<file path="src/rtl/pipe_hazard_if.sv">
// Hazard-control bundle: decode/execute hazard inputs in, per-stage pipeline
// controls and performance counters out.
interface pipe_hazard_if #(
  parameter int PERF_W = 16
);
  logic [4:0]        D_rs1_i, D_rs2_i;
  logic              D_use_rs1_i, D_use_rs2_i;
  logic [4:0]        E_rd_i;
  logic              E_load_i, E_md_start_i, E_mispredict_i;
  logic              imem_ready_i;
  logic              pc_stall_o, F_stall_o, F_bubble_o;
  logic              D_stall_o, D_bubble_o, E_stall_o, M_bubble_o;
  logic              md_busy_o;
  logic [PERF_W-1:0] stall_cnt_o, flush_cnt_o;

  modport master (
    output D_rs1_i, D_rs2_i, D_use_rs1_i, D_use_rs2_i, E_rd_i,
           E_load_i, E_md_start_i, E_mispredict_i, imem_ready_i,
    input  pc_stall_o, F_stall_o, F_bubble_o, D_stall_o, D_bubble_o,
           E_stall_o, M_bubble_o, md_busy_o, stall_cnt_o, flush_cnt_o
  );

  modport slave (
    input  D_rs1_i, D_rs2_i, D_use_rs1_i, D_use_rs2_i, E_rd_i,
           E_load_i, E_md_start_i, E_mispredict_i, imem_ready_i,
    output pc_stall_o, F_stall_o, F_bubble_o, D_stall_o, D_bubble_o,
           E_stall_o, M_bubble_o, md_busy_o, stall_cnt_o, flush_cnt_o
  );
endinterface

</file>
<file path="src/rtl/pipe_hazard_ctrl.sv">
// Five-stage pipeline hazard control: mul/div occupancy, mispredict flush,
// load-use interlock and imem-miss bubbles, with saturating perf counters.
module pipe_hazard_ctrl #(
  parameter int MD_LAT = 4,
  parameter int PERF_W = 16
) (
  input  logic          clk_i,
  input  logic          rst_n,
  pipe_hazard_if.slave  bus
);
  typedef enum logic {RUN, MD_WAIT} state_e;

  localparam logic [2:0]        MD_LOAD = 3'(MD_LAT - 2);
  localparam logic [PERF_W-1:0] CNT_ONE = PERF_W'(1);

  state_e            r_state, w_state_nxt;
  logic [2:0]        r_md_cnt, w_md_cnt_nxt;
  logic [PERF_W-1:0] r_stall_cnt, r_flush_cnt;

  logic w_md_hold, w_lu, w_miss, w_flush;
  logic w_pc_stall, w_f_stall, w_f_bubble, w_d_stall, w_d_bubble, w_e_stall, w_m_bubble;

  always_comb begin
    w_md_hold = ((r_state == RUN) && bus.E_md_start_i) ||
                ((r_state == MD_WAIT) && (r_md_cnt != 3'd0));
    w_lu      = bus.E_load_i && (bus.E_rd_i != 5'd0) &&
                ((bus.D_use_rs1_i && (bus.D_rs1_i == bus.E_rd_i)) ||
                 (bus.D_use_rs2_i && (bus.D_rs2_i == bus.E_rd_i)));
    w_miss    = !bus.imem_ready_i;
  end

  // Strict priority: md hold freezes everything upstream, so lower hazards wait.
  always_comb begin
    w_pc_stall = 1'b0; w_f_stall  = 1'b0; w_f_bubble = 1'b0;
    w_d_stall  = 1'b0; w_d_bubble = 1'b0; w_e_stall  = 1'b0;
    w_m_bubble = 1'b0; w_flush    = 1'b0;
    if (w_md_hold) begin
      w_pc_stall = 1'b1; w_f_stall = 1'b1; w_d_stall = 1'b1;
      w_e_stall  = 1'b1; w_m_bubble = 1'b1;
    end else if (bus.E_mispredict_i) begin
      w_f_bubble = 1'b1; w_d_bubble = 1'b1; w_flush = 1'b1;
    end else if (w_lu) begin
      w_pc_stall = 1'b1; w_f_stall = 1'b1; w_d_bubble = 1'b1;
    end else if (w_miss) begin
      w_pc_stall = 1'b1; w_f_bubble = 1'b1;
    end
  end

  always_comb begin
    w_state_nxt  = r_state;
    w_md_cnt_nxt = r_md_cnt;
    case (r_state)
      RUN: if (bus.E_md_start_i) begin
        w_state_nxt  = MD_WAIT;
        w_md_cnt_nxt = MD_LOAD;
      end
      MD_WAIT: begin
        if (r_md_cnt != 3'd0) w_md_cnt_nxt = r_md_cnt - 3'd1;
        else                  w_state_nxt  = RUN;
      end
      default: w_state_nxt = RUN;
    endcase
  end

  always_ff @(posedge clk_i or negedge rst_n) begin
    if (!rst_n) begin
      r_state  <= RUN;
      r_md_cnt <= 3'd0;
    end else begin
      r_state  <= w_state_nxt;
      r_md_cnt <= w_md_cnt_nxt;
    end
  end

  always_ff @(posedge clk_i or negedge rst_n) begin
    if (!rst_n) begin
      r_stall_cnt <= '0;
      r_flush_cnt <= '0;
    end else begin
      if (w_f_stall && (r_stall_cnt != '1)) r_stall_cnt <= r_stall_cnt + CNT_ONE;
      if (w_flush   && (r_flush_cnt != '1)) r_flush_cnt <= r_flush_cnt + CNT_ONE;
    end
  end

  assign bus.pc_stall_o  = w_pc_stall;
  assign bus.F_stall_o   = w_f_stall;
  assign bus.F_bubble_o  = w_f_bubble;
  assign bus.D_stall_o   = w_d_stall;
  assign bus.D_bubble_o  = w_d_bubble;
  assign bus.E_stall_o   = w_e_stall;
  assign bus.M_bubble_o  = w_m_bubble;
  assign bus.md_busy_o   = (r_state == MD_WAIT);
  assign bus.stall_cnt_o = r_stall_cnt;
  assign bus.flush_cnt_o = r_flush_cnt;
endmodule

</file>
<file path="src/flat_wrapper.sv">
// flat-port wrapper written by rule: the top's interface ports become plain ports
module pipe_hazard_ctrl_flat 
#(
  parameter int MD_LAT = 4,
  parameter int PERF_W = 16
)
  (clk_i, rst_n, bus_D_rs1_i, bus_D_rs2_i, bus_D_use_rs1_i, bus_D_use_rs2_i, bus_E_rd_i, bus_E_load_i, bus_E_md_start_i, bus_E_mispredict_i, bus_imem_ready_i, bus_pc_stall_o, bus_F_stall_o, bus_F_bubble_o, bus_D_stall_o, bus_D_bubble_o, bus_E_stall_o, bus_M_bubble_o, bus_md_busy_o, bus_stall_cnt_o, bus_flush_cnt_o);
  pipe_hazard_if #(.PERF_W(PERF_W)) bus_i ();
  input  logic clk_i;
  input  logic rst_n;
  input wire logic [$bits(bus_i.D_rs1_i)-1:0] bus_D_rs1_i;
  input wire logic [$bits(bus_i.D_rs2_i)-1:0] bus_D_rs2_i;
  input wire logic [$bits(bus_i.D_use_rs1_i)-1:0] bus_D_use_rs1_i;
  input wire logic [$bits(bus_i.D_use_rs2_i)-1:0] bus_D_use_rs2_i;
  input wire logic [$bits(bus_i.E_rd_i)-1:0] bus_E_rd_i;
  input wire logic [$bits(bus_i.E_load_i)-1:0] bus_E_load_i;
  input wire logic [$bits(bus_i.E_md_start_i)-1:0] bus_E_md_start_i;
  input wire logic [$bits(bus_i.E_mispredict_i)-1:0] bus_E_mispredict_i;
  input wire logic [$bits(bus_i.imem_ready_i)-1:0] bus_imem_ready_i;
  output wire logic [$bits(bus_i.pc_stall_o)-1:0] bus_pc_stall_o;
  output wire logic [$bits(bus_i.F_stall_o)-1:0] bus_F_stall_o;
  output wire logic [$bits(bus_i.F_bubble_o)-1:0] bus_F_bubble_o;
  output wire logic [$bits(bus_i.D_stall_o)-1:0] bus_D_stall_o;
  output wire logic [$bits(bus_i.D_bubble_o)-1:0] bus_D_bubble_o;
  output wire logic [$bits(bus_i.E_stall_o)-1:0] bus_E_stall_o;
  output wire logic [$bits(bus_i.M_bubble_o)-1:0] bus_M_bubble_o;
  output wire logic [$bits(bus_i.md_busy_o)-1:0] bus_md_busy_o;
  output wire logic [$bits(bus_i.stall_cnt_o)-1:0] bus_stall_cnt_o;
  output wire logic [$bits(bus_i.flush_cnt_o)-1:0] bus_flush_cnt_o;
  assign bus_i.D_rs1_i = bus_D_rs1_i;
  assign bus_i.D_rs2_i = bus_D_rs2_i;
  assign bus_i.D_use_rs1_i = bus_D_use_rs1_i;
  assign bus_i.D_use_rs2_i = bus_D_use_rs2_i;
  assign bus_i.E_rd_i = bus_E_rd_i;
  assign bus_i.E_load_i = bus_E_load_i;
  assign bus_i.E_md_start_i = bus_E_md_start_i;
  assign bus_i.E_mispredict_i = bus_E_mispredict_i;
  assign bus_i.imem_ready_i = bus_imem_ready_i;
  assign bus_pc_stall_o = bus_i.pc_stall_o;
  assign bus_F_stall_o = bus_i.F_stall_o;
  assign bus_F_bubble_o = bus_i.F_bubble_o;
  assign bus_D_stall_o = bus_i.D_stall_o;
  assign bus_D_bubble_o = bus_i.D_bubble_o;
  assign bus_E_stall_o = bus_i.E_stall_o;
  assign bus_M_bubble_o = bus_i.M_bubble_o;
  assign bus_md_busy_o = bus_i.md_busy_o;
  assign bus_stall_cnt_o = bus_i.stall_cnt_o;
  assign bus_flush_cnt_o = bus_i.flush_cnt_o;
  pipe_hazard_ctrl #(.MD_LAT(MD_LAT), .PERF_W(PERF_W)) u_core (.clk_i(clk_i), .rst_n(rst_n), .bus(bus_i));
endmodule
</file>
<file path="config.mk">
export PLATFORM = ihp-sg13g2
export DESIGN_NAME = pipe_hazard_ctrl_flat
export DESIGN_NICKNAME = d
export VERILOG_FILES = /design/src/rtl/pipe_hazard_if.sv /design/src/rtl/pipe_hazard_ctrl.sv /design/src/flat_wrapper.sv
export SDC_FILE = /design/constraint.sdc
export NUM_CORES = 1
export LEC_CHECK = 0
export CAP_MARGIN = 5
export CELL_PAD_IN_SITES_DETAIL_PLACEMENT = 0
export CELL_PAD_IN_SITES_GLOBAL_PLACEMENT = 1
export CORE_ASPECT_RATIO = 1.75
export CORE_MARGIN = 35
export CORE_UTILIZATION = 40
export CTS_CLUSTER_SIZE = 5
export DETAILED_ROUTE_END_ITERATION = 8
export DONT_BUFFER_PORTS = 1
export MAX_ROUTING_LAYER = Metal4
export PLACE_DENSITY = 0.68
export SYNTH_ARGS = -nofsm -noshare
export SYNTH_HDL_FRONTEND = slang
export SYNTH_SLANG_ARGS = --single-unit
</file>
<file path="constraint.sdc">
create_clock -name clk_i -period 1.4 [get_ports clk_i]
set_input_delay 0.14 -clock clk_i [delete_from_list [all_inputs] [get_ports clk_i]]
set_output_delay 0.14 -clock clk_i [all_outputs]
set_load 0.05 [all_outputs]
</file>
== Word-level counts from Yosys, hierarchy flattened ==
Index checks and enable logic that the tools add are counted.

* Register bits after elaboration: 36
* Input port bits: 23

* Muxes and demuxes: 21
* Equal/unequal tests: 6
* $add $sub $neg: 3
* Reductions and logical operators: 13
* Bitwise operators: 1

{| class="wikitable"
|+ Operator list
! operator !! number
|-
| 16-bit by 1-bit adder with 16-bit output (second input constant) || 2
|-
| 16-bit inequality test (second input constant) || 2
|-
| 1-bit 2-to-1 mux || 17
|-
| 5-bit equality test || 2
|-
| 1-bit logical AND || 8
|-
| 3-bit 2-to-1 mux || 2
|-
| 3-bit one-hot mux with 2 select lines || 1
|-
| 5-bit nonzero test || 1
|-
| 2-bit inequality test (second input constant) || 2
|-
| 3-bit nonzero test || 1
|-
| 3-bit by 1-bit subtractor with 3-bit output (second input constant) || 1
|-
| 1-bit logical OR || 2
|-
| 1-bit one-hot mux with 2 select lines || 1
|-
| 2-bit AND reduction || 1
|-
| 1-bit inverter || 1
|}

== Depth between registers and ports, before layout ==
Gate-level depths: netlist of run 1.

* Depth after elaboration: 8
* Mapped depth: 8
* Depth with buffers taken out: 6

== Worst setup path before layout of run 1 ==
Ideal clock, no wire load.

* Kind: register to output
* From: register u_core.r_state, in the netlist u_core.bus.md_busy_o
* To: output bus_F_bubble_o
* Stages on the path, launching flop included: 7
* Slack: -341 ps
* Required time: 1,260 ps
* Arrival: 1,601 ps
* Cell sequence: dfrbpq_1 nor2b_1 a21oi_1 inv_1 o21ai_1 buf_2 a21oi_1

* Cells in the longest elaborated chain, start to end: 4
* Elaborated cells between the ends (all ways): 5

{| class="wikitable"
|+ RTL lines
! item !! RTL line !! text
|-
| start, declared || pipe_hazard_ctrl.sv:16 || <nowiki>state_e r_state, w_state_nxt;</nowiki>
|-
| start signal, assigned || pipe_hazard_ctrl.sv:70 || <nowiki>r_state <= w_state_nxt;</nowiki>
|-
| 1-bit inverter || pipe_hazard_ctrl.sv:24 || <nowiki>w_md_hold = ((r_state == RUN) && bus.E_md_start_i) ||</nowiki>
|-
| 1-bit logical AND || pipe_hazard_ctrl.sv:24 ||
|-
| 1-bit logical OR (*) || pipe_hazard_ctrl.sv:24 ||
|-
| 1-bit 2-to-1 mux (*) || pipe_hazard_ctrl.sv:37 || <nowiki>if (w_md_hold) begin</nowiki>
|-
| end, declared || flat_wrapper.sv:22 || <nowiki>output wire logic [$bits(bus_i.F_bubble_o)-1:0] bus_F_bubble_o;</nowiki>
|}

Mark *: on every way between the ends. The rest lies on a longest branch, timed or not.

== Worst setup path in the final report of run 1 ==
* From: register u_core.r_stall_cnt[2], in the netlist u_core.bus.stall_cnt_o[2]
* To: register u_core.r_stall_cnt[5], in the netlist u_core.bus.stall_cnt_o[5]

* Cells in the longest elaborated chain, start to end: 2
* Elaborated cells between the ends (all ways): 3

{| class="wikitable"
|+ RTL lines
! item !! RTL line !! text
|-
| start, declared || pipe_hazard_ctrl.sv:18 || <nowiki>logic [PERF_W-1:0] r_stall_cnt, r_flush_cnt;</nowiki>
|-
| start signal, assigned || pipe_hazard_ctrl.sv:80 || <nowiki>if (w_f_stall && (r_stall_cnt != '1)) r_stall_cnt <= r_stall_cnt + CNT_ONE;</nowiki>
|-
| branches (longest 2 deep; another with 16-bit by 1-bit adder with 16-bit output) || n/a ||
|}

Parallel ways; which one is timed is not known.
A chain may end at the register's enable or synchronous reset.

==> reports/qor.txt, run 1 <==
number of search-and-repair iterations in the first detailed-routing pass: 4
Pwr per Cell Area: 936 nW/um^2
Crit Reg-Reg Endpoint: u_core.bus.stall_cnt_o[5]
post-detailed-route count of antenna-violating nets: 0
count of inserted antenna diode cells: 0
mean number of vias per cell: 6.18
DIE AREA: 26200 sq um
Die H: 190 um
maximum fanout count along the critical path: 7
global routing usage on Metal3: 0.0521
number of design rule violations left after detail routing: 0
endpoints failing hold: 0
buffer levels on the longest clock path: 2
global-route track usage on Metal4: 0.000169
IR Drop Worst-Case VDD: 5.49 mV
Hold WC Path Type: input port to asynchronous set/reset pin
number of antenna violations at the first check in global routing: 0
ratio of cells with drive above 1 in the final layout: 0.131
Tightest Pin Transition: 323 ps
global-route track usage on Metal2: 0.123
fin nets: 247
via count: 1416
peak clock frequency supported by timing: 756 MHz
Std-Cell Core Area: 7730 sq um
final critical delay including setup and external delays: 1320 ps
Pins Over Slew Limit: 0
Clock Skews: 9.46 ps
Netlist cell types: 27
total global-route track usage: 0.0579
busiest layer in global routing: Metal2
post-synthesis cell area: 3270 sq um
Gate Count Post-Synth: 172
number of buffers created by CTS: 9
hold slack final: 12.1 ps
Setup TNS Final: 0 ps
number of endpoints failing setup at the final stage: 0
x dimension of the die: 138 um
share of the core filled with cells: 0.493
reg2reg path depth: 7
average detailed-routed wire length per instance: 34.1 um
startpoint of the most critical register-to-register path: u_core.bus.stall_cnt_o[2]
area after detailed placement: 3620 sq um
category of the worst setup path capture point: flop
Area Overhead vs Synth: 16.4%
crit start category: flop
total gr overflow: 0
latest clock arrival within the worst-skew pair: 230 ps
clock-pin slew on the worst setup and hold paths: 50 ps
register area share after synthesis: 0.539
mean instance size in the synthesized netlist: 19.0 sq um
setup slack of the worst register-to-register path: 80 ps
Tap Count: 0
pins over their fanout limit: 0
crit share post-route: 0.945
number of warnings printed during yosys synthesis: 1
routability-driven placement congestion ratio: 0.637
vias in the first global route: 1471
clk sink count: 36
arrival time worst endpoint: 1420 ps
clock root buffer: sg13g2_buf_4
Yosys reg bits: 36
maximum level of the CTS H-tree: 3
count of max-cap constraint violations: 0
minimum setup slack after placement: 51.4 ps
number of nets in the synthesized netlist: 195
RSZ-0062 raised after global routing: no
TritonCTS clock tree: built
status: finished clean
required arrival time at the worst endpoint: 1490 ps
wire length of the first global-routing pass: 11700 um
critical path class: flop to flop
starting utilization of the core area: 0.423
final standard cell area without fillers: 3810 sq um
dpl hpwl: 6400 um
Worst slew margin: 0.871
number of port buffers: 0
Post-CTS Setup Inserts: 0
total wirelength of the detailed-routed design: 7810 um
1st-iter DRT viols: 79
placement row count: 30
maximum number of pins on one net before global-route repair: 37
leakage power figure: 0.263 uW
final worst-path setup slack: 77.0 ps
number of placed I/O pins: 63
## where the power goes
part | switching [uW] | internal (uW) | total, uW
sequential | 78.5 | 1720 | 1790
clock | 261 | 268 | 530
combinational | 877 | 364 | 1240
## routing by layer
layer / part of all wire / wire [um]
Metal5: 0 / 0
Metal4: 0.0058 / 45
Metal3: 0.34 / 2690
Metal2: 0.65 / 5070
## through the flow
stage / cells / total power (uW)
4_1_cts: 229 / 3590
2_1_floorplan: 172 / 2700
3_3_place_gp: 213 / 3020
6_report: 229 / 3560
5_1_grt: 229 / 3740
3_5_place_dp: 213 / 3060
## placed cells by master, fill, tap and decap left out
master,instances
sg13g2_inv_1,11
sg13g2_nor2_2,1
sg13g2_dfrbpq_2,6
sg13g2_a221oi_1,1
sg13g2_nor4_1,2
sg13g2_dfrbpq_1,30
sg13g2_and3_1,3
sg13g2_o21ai_1,5
sg13g2_buf_4,10
sg13g2_nor2b_2,1
sg13g2_xnor2_1,24
sg13g2_and3_2,2
sg13g2_and4_1,6
sg13g2_nand3_1,14
sg13g2_nor2b_1,4
sg13g2_xor2_1,13
sg13g2_nand2_1,10
sg13g2_nor2_1,5
sg13g2_mux2_1,1
sg13g2_a21o_1,2
sg13g2_buf_2,4
sg13g2_nand2b_1,2
sg13g2_buf_8,3
sg13g2_nand4_1,10
sg13g2_buf_1,43
sg13g2_a22oi_1,1
sg13g2_and2_1,6
sg13g2_nor4_2,1
sg13g2_a21oi_1,5
sg13g2_or4_1,1
sg13g2_a21oi_2,2
## cell type report
class                      count  area (sq um)
multi-input combinational    122          1410
sequential                    36          1770
fill                         459          3920
timing repair buffer          48           412
clock buffer                  12           152
inverter                       7          38.1
clock inverter                 4          21.8
## worst max-delay path, stage by stage, from the launching register on
cell and delay (ps):
sg13g2_dfrbpq_2 190, sg13g2_and3_2 170, sg13g2_and4_1 200, sg13g2_and3_2 180, sg13g2_nand3_1 120, sg13g2_buf_2 140
sg13g2_nand4_1 80, sg13g2_xnor2_1 100
## state kept, by name (all words and copies together) (netlist names)
signal,count
u_core.bus.flush_cnt_o,16
u_core.bus.stall_cnt_o,16
u_core.r_md_cnt,3
u_core.bus.md_busy_o,1
## kinds of logic after synthesis
| family | Yosys count | synth area share |
|---|---|---|
| XOR/XNOR | 37 | 0.164 |
| multiplexers | 1 | 0.00554 |
| AND/OR/NAND/NOR | 68 | 0.207 |
| flip-flops | 36 | 0.539 |
| AO/OA/AOI/OAI | 16 | 0.0488 |
| buffers and inverters | 14 | 0.0355 |
## cells in the mapped netlist
library cell	instances	area, sq um
sg13g2_a21o_1	2	25.4
sg13g2_a21oi_1	7	63.5
sg13g2_a221oi_1	1	14.5
sg13g2_a22oi_1	1	10.8
sg13g2_and2_1	6	54.4
sg13g2_and3_1	3	38.1
sg13g2_and3_2	2	25.4
sg13g2_and4_1	6	87.1
sg13g2_buf_1	3	21.8
sg13g2_buf_2	2	18.1
sg13g2_buf_4	1	14.5
sg13g2_buf_8	1	23.6
sg13g2_dfrbpq_1	36	1760
sg13g2_inv_1	7	38.1
sg13g2_mux2_1	1	18.1
sg13g2_nand2_1	10	72.6
sg13g2_nand2b_1	2	18.1
sg13g2_nand3_1	14	127
sg13g2_nand4_1	10	109
sg13g2_nor2_1	6	43.5
sg13g2_nor2b_1	5	45.4
sg13g2_nor4_1	2	21.8
sg13g2_nor4_2	1	21.8
sg13g2_o21ai_1	5	45.4
sg13g2_or4_1	1	14.5
sg13g2_xnor2_1	24	348
sg13g2_xor2_1	13	189
## how the worst max path moves through the flow
| stage | end | from | slack, ps | depth (start not counted) |
|---|---|---|---|---|
| after floorplan | u_core.bus.stall_cnt_o[8] | u_core.bus.stall_cnt_o[0] | 1 | 8 |
| final | u_core.bus.stall_cnt_o[5] | u_core.bus.stall_cnt_o[2] | 80 | 7 |
| after detailed placement | u_core.bus.stall_cnt_o[5] | u_core.bus.stall_cnt_o[2] | 50 | 7 |
| after CTS | u_core.bus.stall_cnt_o[5] | u_core.bus.stall_cnt_o[2] | 20 | 7 |
| after global routing | u_core.bus.stall_cnt_o[2] | u_core.bus.stall_cnt_o[2] | 9 | 7 |
| after global placement | u_core.bus.stall_cnt_o[4] | u_core.bus.stall_cnt_o[2] | 100 | 7 |
## timing repair
action,4_1_cts,5_1_grt
resized for setup,0,6
hold buffers,0,0
setup endpoints to repair,0,15
No activity file was read; power rests on OpenSTA's default activity.
==> run 2: changes to the inputs <==
Settings changed: PLACE_DENSITY 0.68 to 0.76.
==> reports/qor.txt, run 2 (synthesized netlist as in run 1, its figures left out) <==
arrival time worst endpoint: 1410 ps (about the same)
total gr overflow: 0 (unchanged)
average detailed-routed wire length per instance: 33.9 um (-0.41%)
reg2reg path depth: 7 (unchanged)
post-detailed-route count of antenna-violating nets: 0 (unchanged)
critical path class: flop to flop
Clock Skews: 6.17 ps (-3.30 ps)
peak clock frequency supported by timing: 758 MHz (+0.22%)
chain of cells forming the critical path: and3_2 -> and4_1 -> and3_2 -> nand3_1 -> buf_1 -> nand3_1 -> xnor2_1
status: finished clean
Metal2 Routed Length: 4650 um (-8.3%)
clock root buffer: sg13g2_buf_4
1st-iter DRT viols: 105 (+33%)
routed wire length on Metal3: 3080 um (+14%)
number of design rule violations left after detail routing: 0 (unchanged)
ratio of cells with drive above 1 in the final layout: 0.126 (-0.00546)
Worst slew margin: 0.865 (-0.00638)
latest clock arrival within the worst-skew pair: 230 ps (about the same)
Setup TNS Final: 0 ps (unchanged)
placement row count: 30 (unchanged)
fraction of power consumed by combinational cells: 0.356 (+0.008)
leading cell type in the layout, fill and taps excluded: sg13g2_buf_1
IR Drop Worst-Case VDD: 10.9 mV (+99%)
endpoints failing hold: 0 (unchanged)
total global-route track usage: 0.0568 (-0.00108)
number of antenna violations at the first check in global routing: 0 (unchanged)
maximum level of the CTS H-tree: 3 (unchanged)
maximum fanout count along the critical path: 7 (unchanged)
number of endpoints failing setup at the final stage: 0 (unchanged)
crit share post-route: 0.943 (-0.00204)
Hold WC Path Type: input port to asynchronous set/reset pin
category of the worst setup path capture point: flop
Die H: 190 um (unchanged)
Crit Reg-Reg Endpoint: u_core.bus.stall_cnt_o[1]
buffer levels on the longest clock path: 2 (unchanged)
Tap Count: 0 (unchanged)
Tightest Pin Transition: 339 ps (+16.0 ps)
Area Overhead vs Synth: 17.5%
vias in the first global route: 1448 (-1.6%)
dpl hpwl: 6600 um (+3.2%)
share of total power consumed by net switching: 0.338 (-0.00361)
Clock Power Share: 0.144 (-0.005)
post-route insts no fill: 231 (+0.87%)
x dimension of the die: 138 um (unchanged)
highest-count cells in the layout ignoring fill and taps: sg13g2_buf_1 (44), sg13g2_dfrbpq_1 (30), sg13g2_xnor2_1 (24)
placed cells: 213 (unchanged)
required arrival time at the worst endpoint: 1490 ps (about the same)
clk sink count: 36 (unchanged)
TritonCTS clock tree: built
net switching component of the power: 1210 uW (-0.58%)
starting utilization of the core area: 0.423 (unchanged)
Pins Over Slew Limit: 0 (unchanged)
leakage power figure: 0.258 uW (-1.9%)
mean number of vias per cell: 6.18 (about the same)
count of max-cap constraint violations: 0 (unchanged)
highest routing layer actually used: Metal4
Internal: 2370 uW (+1.0%)
DIE AREA: 26200 sq um (unchanged)
clock-pin slew on the worst setup and hold paths: 40 ps (about the same)
share of the core filled with cells: 0.497 (+0.00446)
setup slack of the worst register-to-register path: 80 ps (about the same)
number of search-and-repair iterations in the first detailed-routing pass: 4 (unchanged)
fraction of power consumed by sequential logic: 0.501 (-0.002)
crit start category: flop
Std-Cell Core Area: 7730 sq um (unchanged)
via count: 1428 (+0.85%)
number of port buffers: 0 (unchanged)
number of placed I/O pins: 63 (unchanged)
fin nets: 249 (+0.81%)
pins over their fanout limit: 0 (unchanged)
routability-driven placement congestion ratio: 0.645 (+1.2%)
startpoint of the most critical register-to-register path: u_core.bus.stall_cnt_o[2]
final critical delay including setup and external delays: 1320 ps (-2.86 ps)
Pwr per Cell Area: 932 nW/um^2 (-0.42%)
count of inserted antenna diode cells: 0 (unchanged)
maximum number of pins on one net before global-route repair: 37 (unchanged)
total design power: 3580 uW (+0.48%)
slowest stage cell on the critical path: sg13g2_dfrbpq_2
wire length of the first global-routing pass: 11400 um (-3.3%)
largest incremental delay on the critical path: 190 ps (about the same)
Detail Route Metal4 WL: 115 um (+160%)
total wirelength of the detailed-routed design: 7840 um (+0.46%)
number of buffers created by CTS: 9 (unchanged)
[run 2: cell types whose count changed in the layout (fill, tap and decap cells not counted)]
| cell | previous run | this run |
|---|---|---|
| sg13g2_buf_1 | 43 | 44 |
| sg13g2_buf_2 | 4 | 3 |
| sg13g2_buf_8 | 3 | 4 |
| sg13g2_dlygate4sd3_1 | 0 | 1 |
| sg13g2_nor2_1 | 5 | 6 |
| sg13g2_nor2_2 | 1 | 0 |
[run 2: critical path, delay by kind of cell (launching register included)]
family	cells	cell delay, ps
xor gates and xnor gates	1	110
DFF	1	190
buffers and inverters	1	160
and+or+nand+nor	5	730
[run 2: stage by stage]
step | hold WS, ps | setup slack [ps] | cell area (sq um)
finish | 14.6 | 79.9 | 3840
global route | 5.87 | -0.0410 | 3840
CTS | 18.4 | 43.3 | 3820
detailed placement | 261 | 43.5 | 3640
global placement | 255 | 79.2 | 3640
floorplan | 237 | 1.31 | 3300
[run 2: worst max-delay path by stage]
stage                                          from                        end  slack, ps  depth (start not counted)
after global routing           u_core.bus.md_busy_o              bus_F_stall_o      -0.04                          7
after floorplan           u_core.bus.stall_cnt_o[0]  u_core.bus.stall_cnt_o[8]          1                          8
after global placement                bus_E_rd_i[4]  u_core.bus.stall_cnt_o[8]         80                          8
after detailed placement              bus_E_rd_i[3]  u_core.bus.stall_cnt_o[8]         40                          8
after CTS                      u_core.bus.md_busy_o              bus_F_stall_o         40                          7
final                     u_core.bus.stall_cnt_o[2]  u_core.bus.stall_cnt_o[1]         80                          7
[run 2: cell type report]
type / instances / area (sq um)
clock buffers: 12 / 152
clock inverters: 4 / 21.8
fillers: 468 / 3880
inverters: 7 / 38.1
multi-input cells: 122 / 1410
flip-flops and latches: 36 / 1770
repair buffers: 50 / 450
[run 2: power groups by stage]
stage	clock network, uW	logic [uW]	registers, uW
after floorplan	0	542	2160
after global placement	0	1250	1800
after detailed placement	0	1280	1810
after CTS	532	1290	1790
after global routing	573	1360	1810
final	515	1270	1790
[run 2: routing by layer]
metal,track usage,up-vias
Metal4,0,0
Metal1,-,742
Metal5,-,-
Metal2,0.111,659
Metal3,0.0588,27
[run 2: timing repair]
action | 4_1_cts | 5_1_grt
endpoints found under the setup margin | 0 | 4
hold buffers | 0 | 1
hold endpoints to repair | 0 | 3
gates resized for setup | 0 | 1
setup buffers | 0 | 1
==> run 3: changes to the inputs <==
--- a/config.mk
+++ b/config.mk
@@ -12,3 +12,3 @@
 export CORE_MARGIN = 35
-export CORE_UTILIZATION = 40
+export CORE_UTILIZATION = 48
 export CTS_CLUSTER_SIZE = 5
@@ -17,3 +17,3 @@
 export MAX_ROUTING_LAYER = Metal4
-export PLACE_DENSITY = 0.76
+export PLACE_DENSITY = 0.88
 export SYNTH_ARGS = -nofsm -noshare
--- a/constraint.sdc
+++ b/constraint.sdc
@@ -3,2 +3,2 @@
 set_output_delay 0.14 -clock clk_i [all_outputs]
-set_load 0.05 [all_outputs]
+set_load 0.02 [all_outputs]
==> reports/qor.txt, run 3 (synthesized netlist as in run 1, its figures left out) <==
average detailed-routed wire length per instance: 34.2 um (+0.70%)
final critical delay including setup and external delays: 1310 ps (-6.13 ps)
highest-count cells in the layout ignoring fill and taps: sg13g2_buf_1 (40), sg13g2_dfrbpq_1 (34), sg13g2_xnor2_1 (24)
wire length of the first global-routing pass: 11400 um (+0.38%)
crit start category: flop
total design power: 3180 uW (-11%)
Setup TNS Final: 0 ps (unchanged)
number of antenna violations at the first check in global routing: 0 (unchanged)
endpoints failing hold: 0 (unchanged)
buffer levels on the longest clock path: 2 (unchanged)
pins over their fanout limit: 0 (unchanged)
most frequent CP cell: sg13g2_nand2_1
Std-Cell Core Area: 6550 sq um (-15%)
total global-route track usage: 0.0635 (+0.00667)
slowest stage cell on the critical path: sg13g2_dfrbpq_2
via count: 1447 (+1.3%)
vias in the first global route: 1473 (+1.7%)
Worst slew margin: 0.877 (+0.0126)
number of search-and-repair iterations in the first detailed-routing pass: 4 (unchanged)
maximum level of the CTS H-tree: 3 (unchanged)
critical path class: flop to flop
hold slack final: 14.2 ps (-0.460 ps)
peak clock frequency supported by timing: 761 MHz (+0.47%)
status: finished clean
Pwr per Cell Area: 847 nW/um^2 (-9.1%)
placement row count: 28 (-6.7%)
count of inserted antenna diode cells: 0 (unchanged)
number of port buffers: 0 (unchanged)
clock root buffer: sg13g2_buf_4
Die H: 179 um (-5.5%)
Tightest Pin Transition: 307 ps (-31.7 ps)
Pins Over Slew Limit: 0 (unchanged)
clk sink count: 36 (unchanged)
share of the core filled with cells: 0.573 (+0.0754)
leading cell type in the layout, fill and taps excluded: sg13g2_buf_1
mean number of vias per cell: 6.43 (+4.0%)
area after detailed placement: 3530 sq um (-3.2%)
kind of cell with the highest combined delay on the critical path: simple AND/OR/NAND/NOR gates
routability-driven placement congestion ratio: 0.615 (-4.5%)
chain of cells forming the critical path: nor2b_2 -> buf_1 -> nand2_1 -> a221oi_1 -> buf_2 -> nand2_1 -> nor2_1 -> xor2_1
number of endpoints failing setup at the final stage: 0 (unchanged)
final standard cell area without fillers: 3750 sq um (-2.4%)
number of design rule violations left after detail routing: 0 (unchanged)
Filler cells: 356 (-24%)
leakage power figure: 0.193 uW (-25%)
maximum fanout count along the critical path: 8 (+1)
Area Overhead vs Synth: 14.7%
total gr overflow: 0 (unchanged)
category of the worst setup path capture point: flop
Hold WC Path Type: input port to asynchronous set/reset pin
number of buffers created by CTS: 9 (unchanged)
WP buf/inv: 2 (+1)
DIE AREA: 23700 sq um (-9.6%)
largest incremental delay on the critical path: 210 ps (+20 ps)
1st-iter DRT viols: 71 (-32%)
clock-pin slew on the worst setup and hold paths: 40 ps (about the same)
IR Drop Worst-Case VDD: 10.5 mV (-3.3%)
Clock Skews: 4.18 ps (-1.99 ps)
post-detailed-route count of antenna-violating nets: 0 (unchanged)
TritonCTS clock tree: built
fin nets: 246 (-1.2%)
number of placed I/O pins: 63 (unchanged)
total wirelength of the detailed-routed design: 7690 um (-1.9%)
ratio of cells with drive above 1 in the final layout: 0.111 (-0.0144)
Tap Count: 0 (unchanged)
starting utilization of the core area: 0.499 (+0.0760)
latest clock arrival within the worst-skew pair: 220 ps (about the same)
crit share post-route: 0.939 (-0.00438)
arrival time worst endpoint: 1400 ps (about the same)
maximum number of pins on one net before global-route repair: 37 (unchanged)
x dimension of the die: 132 um (-4.3%)
count of max-cap constraint violations: 0 (unchanged)
dpl hpwl: 6450 um (-2.4%)
required arrival time at the worst endpoint: 1490 ps (about the same)
[run 3: changes by cell type in the layout (fill, tap and decap cells not counted), sizes merged]
cell,before,now
buf,61,55
[run 3: per-layer routing]
metal | wire length [um] | up-vias | GRT usage
Metal2 | 4320 | 670 | 0.123
Metal5 | 0 | - | -
Metal3 | 3030 | 45 | 0.0648
Metal4 | 346 | 0 | 0.00271
Metal1 | - | 732 | -
[run 3: worst paths after layout]
kind / start / depth (start not counted) / endpoint / slack [ps]
hold reg to reg: u_core.r_md_cnt[2] / 2 / u_core.r_md_cnt[2] / 280
hold / removal: rst_n / 0 / u_core.bus.stall_cnt_o[15] / 10
max in group asynchronous: rst_n / 1 / u_core.bus.stall_cnt_o[8] / 1000
setup reg to reg: u_core.bus.md_busy_o / 8 / u_core.bus.flush_cnt_o[12] / 90
setup / recovery: u_core.bus.md_busy_o / 8 / u_core.bus.flush_cnt_o[12] / 90
min in group clk_i: bus_E_md_start_i / 2 / u_core.r_md_cnt[0] / 90
[run 3: repair_timing]
item	in CTS	in global routing
setup buffers	1	2
hold buffers	0	1
hold endpoints to repair	0	1
setup endpoints to repair	2	10
gates resized for setup	2	7
gates cloned	0	0
pin swaps	0	2
[run 3: final cells by class]
type,instances,area (sq um),share of cell area
Clock inverter,4,21.8,0.00580
Sequential cell,36,1770,0.471
Clock buffer,9,131,0.0348
Timing Repair Buffer,47,376,0.100
Inverter,7,38.1,0.0101
Multi-Input combinational cell,122,1420,0.378
[run 3: power breakdown]
group,internal [uW],switching [uW]
sequential,1710,76.5
clock,244,235
combinational,337,579
[run 3: through the flow]
step	std cells	worst slack, ps
floorplan	172	24.6
global placement	208	106
detailed placement	208	-33.9
CTS	222	4.60
global route	225	-9.23
finish	225	86.0
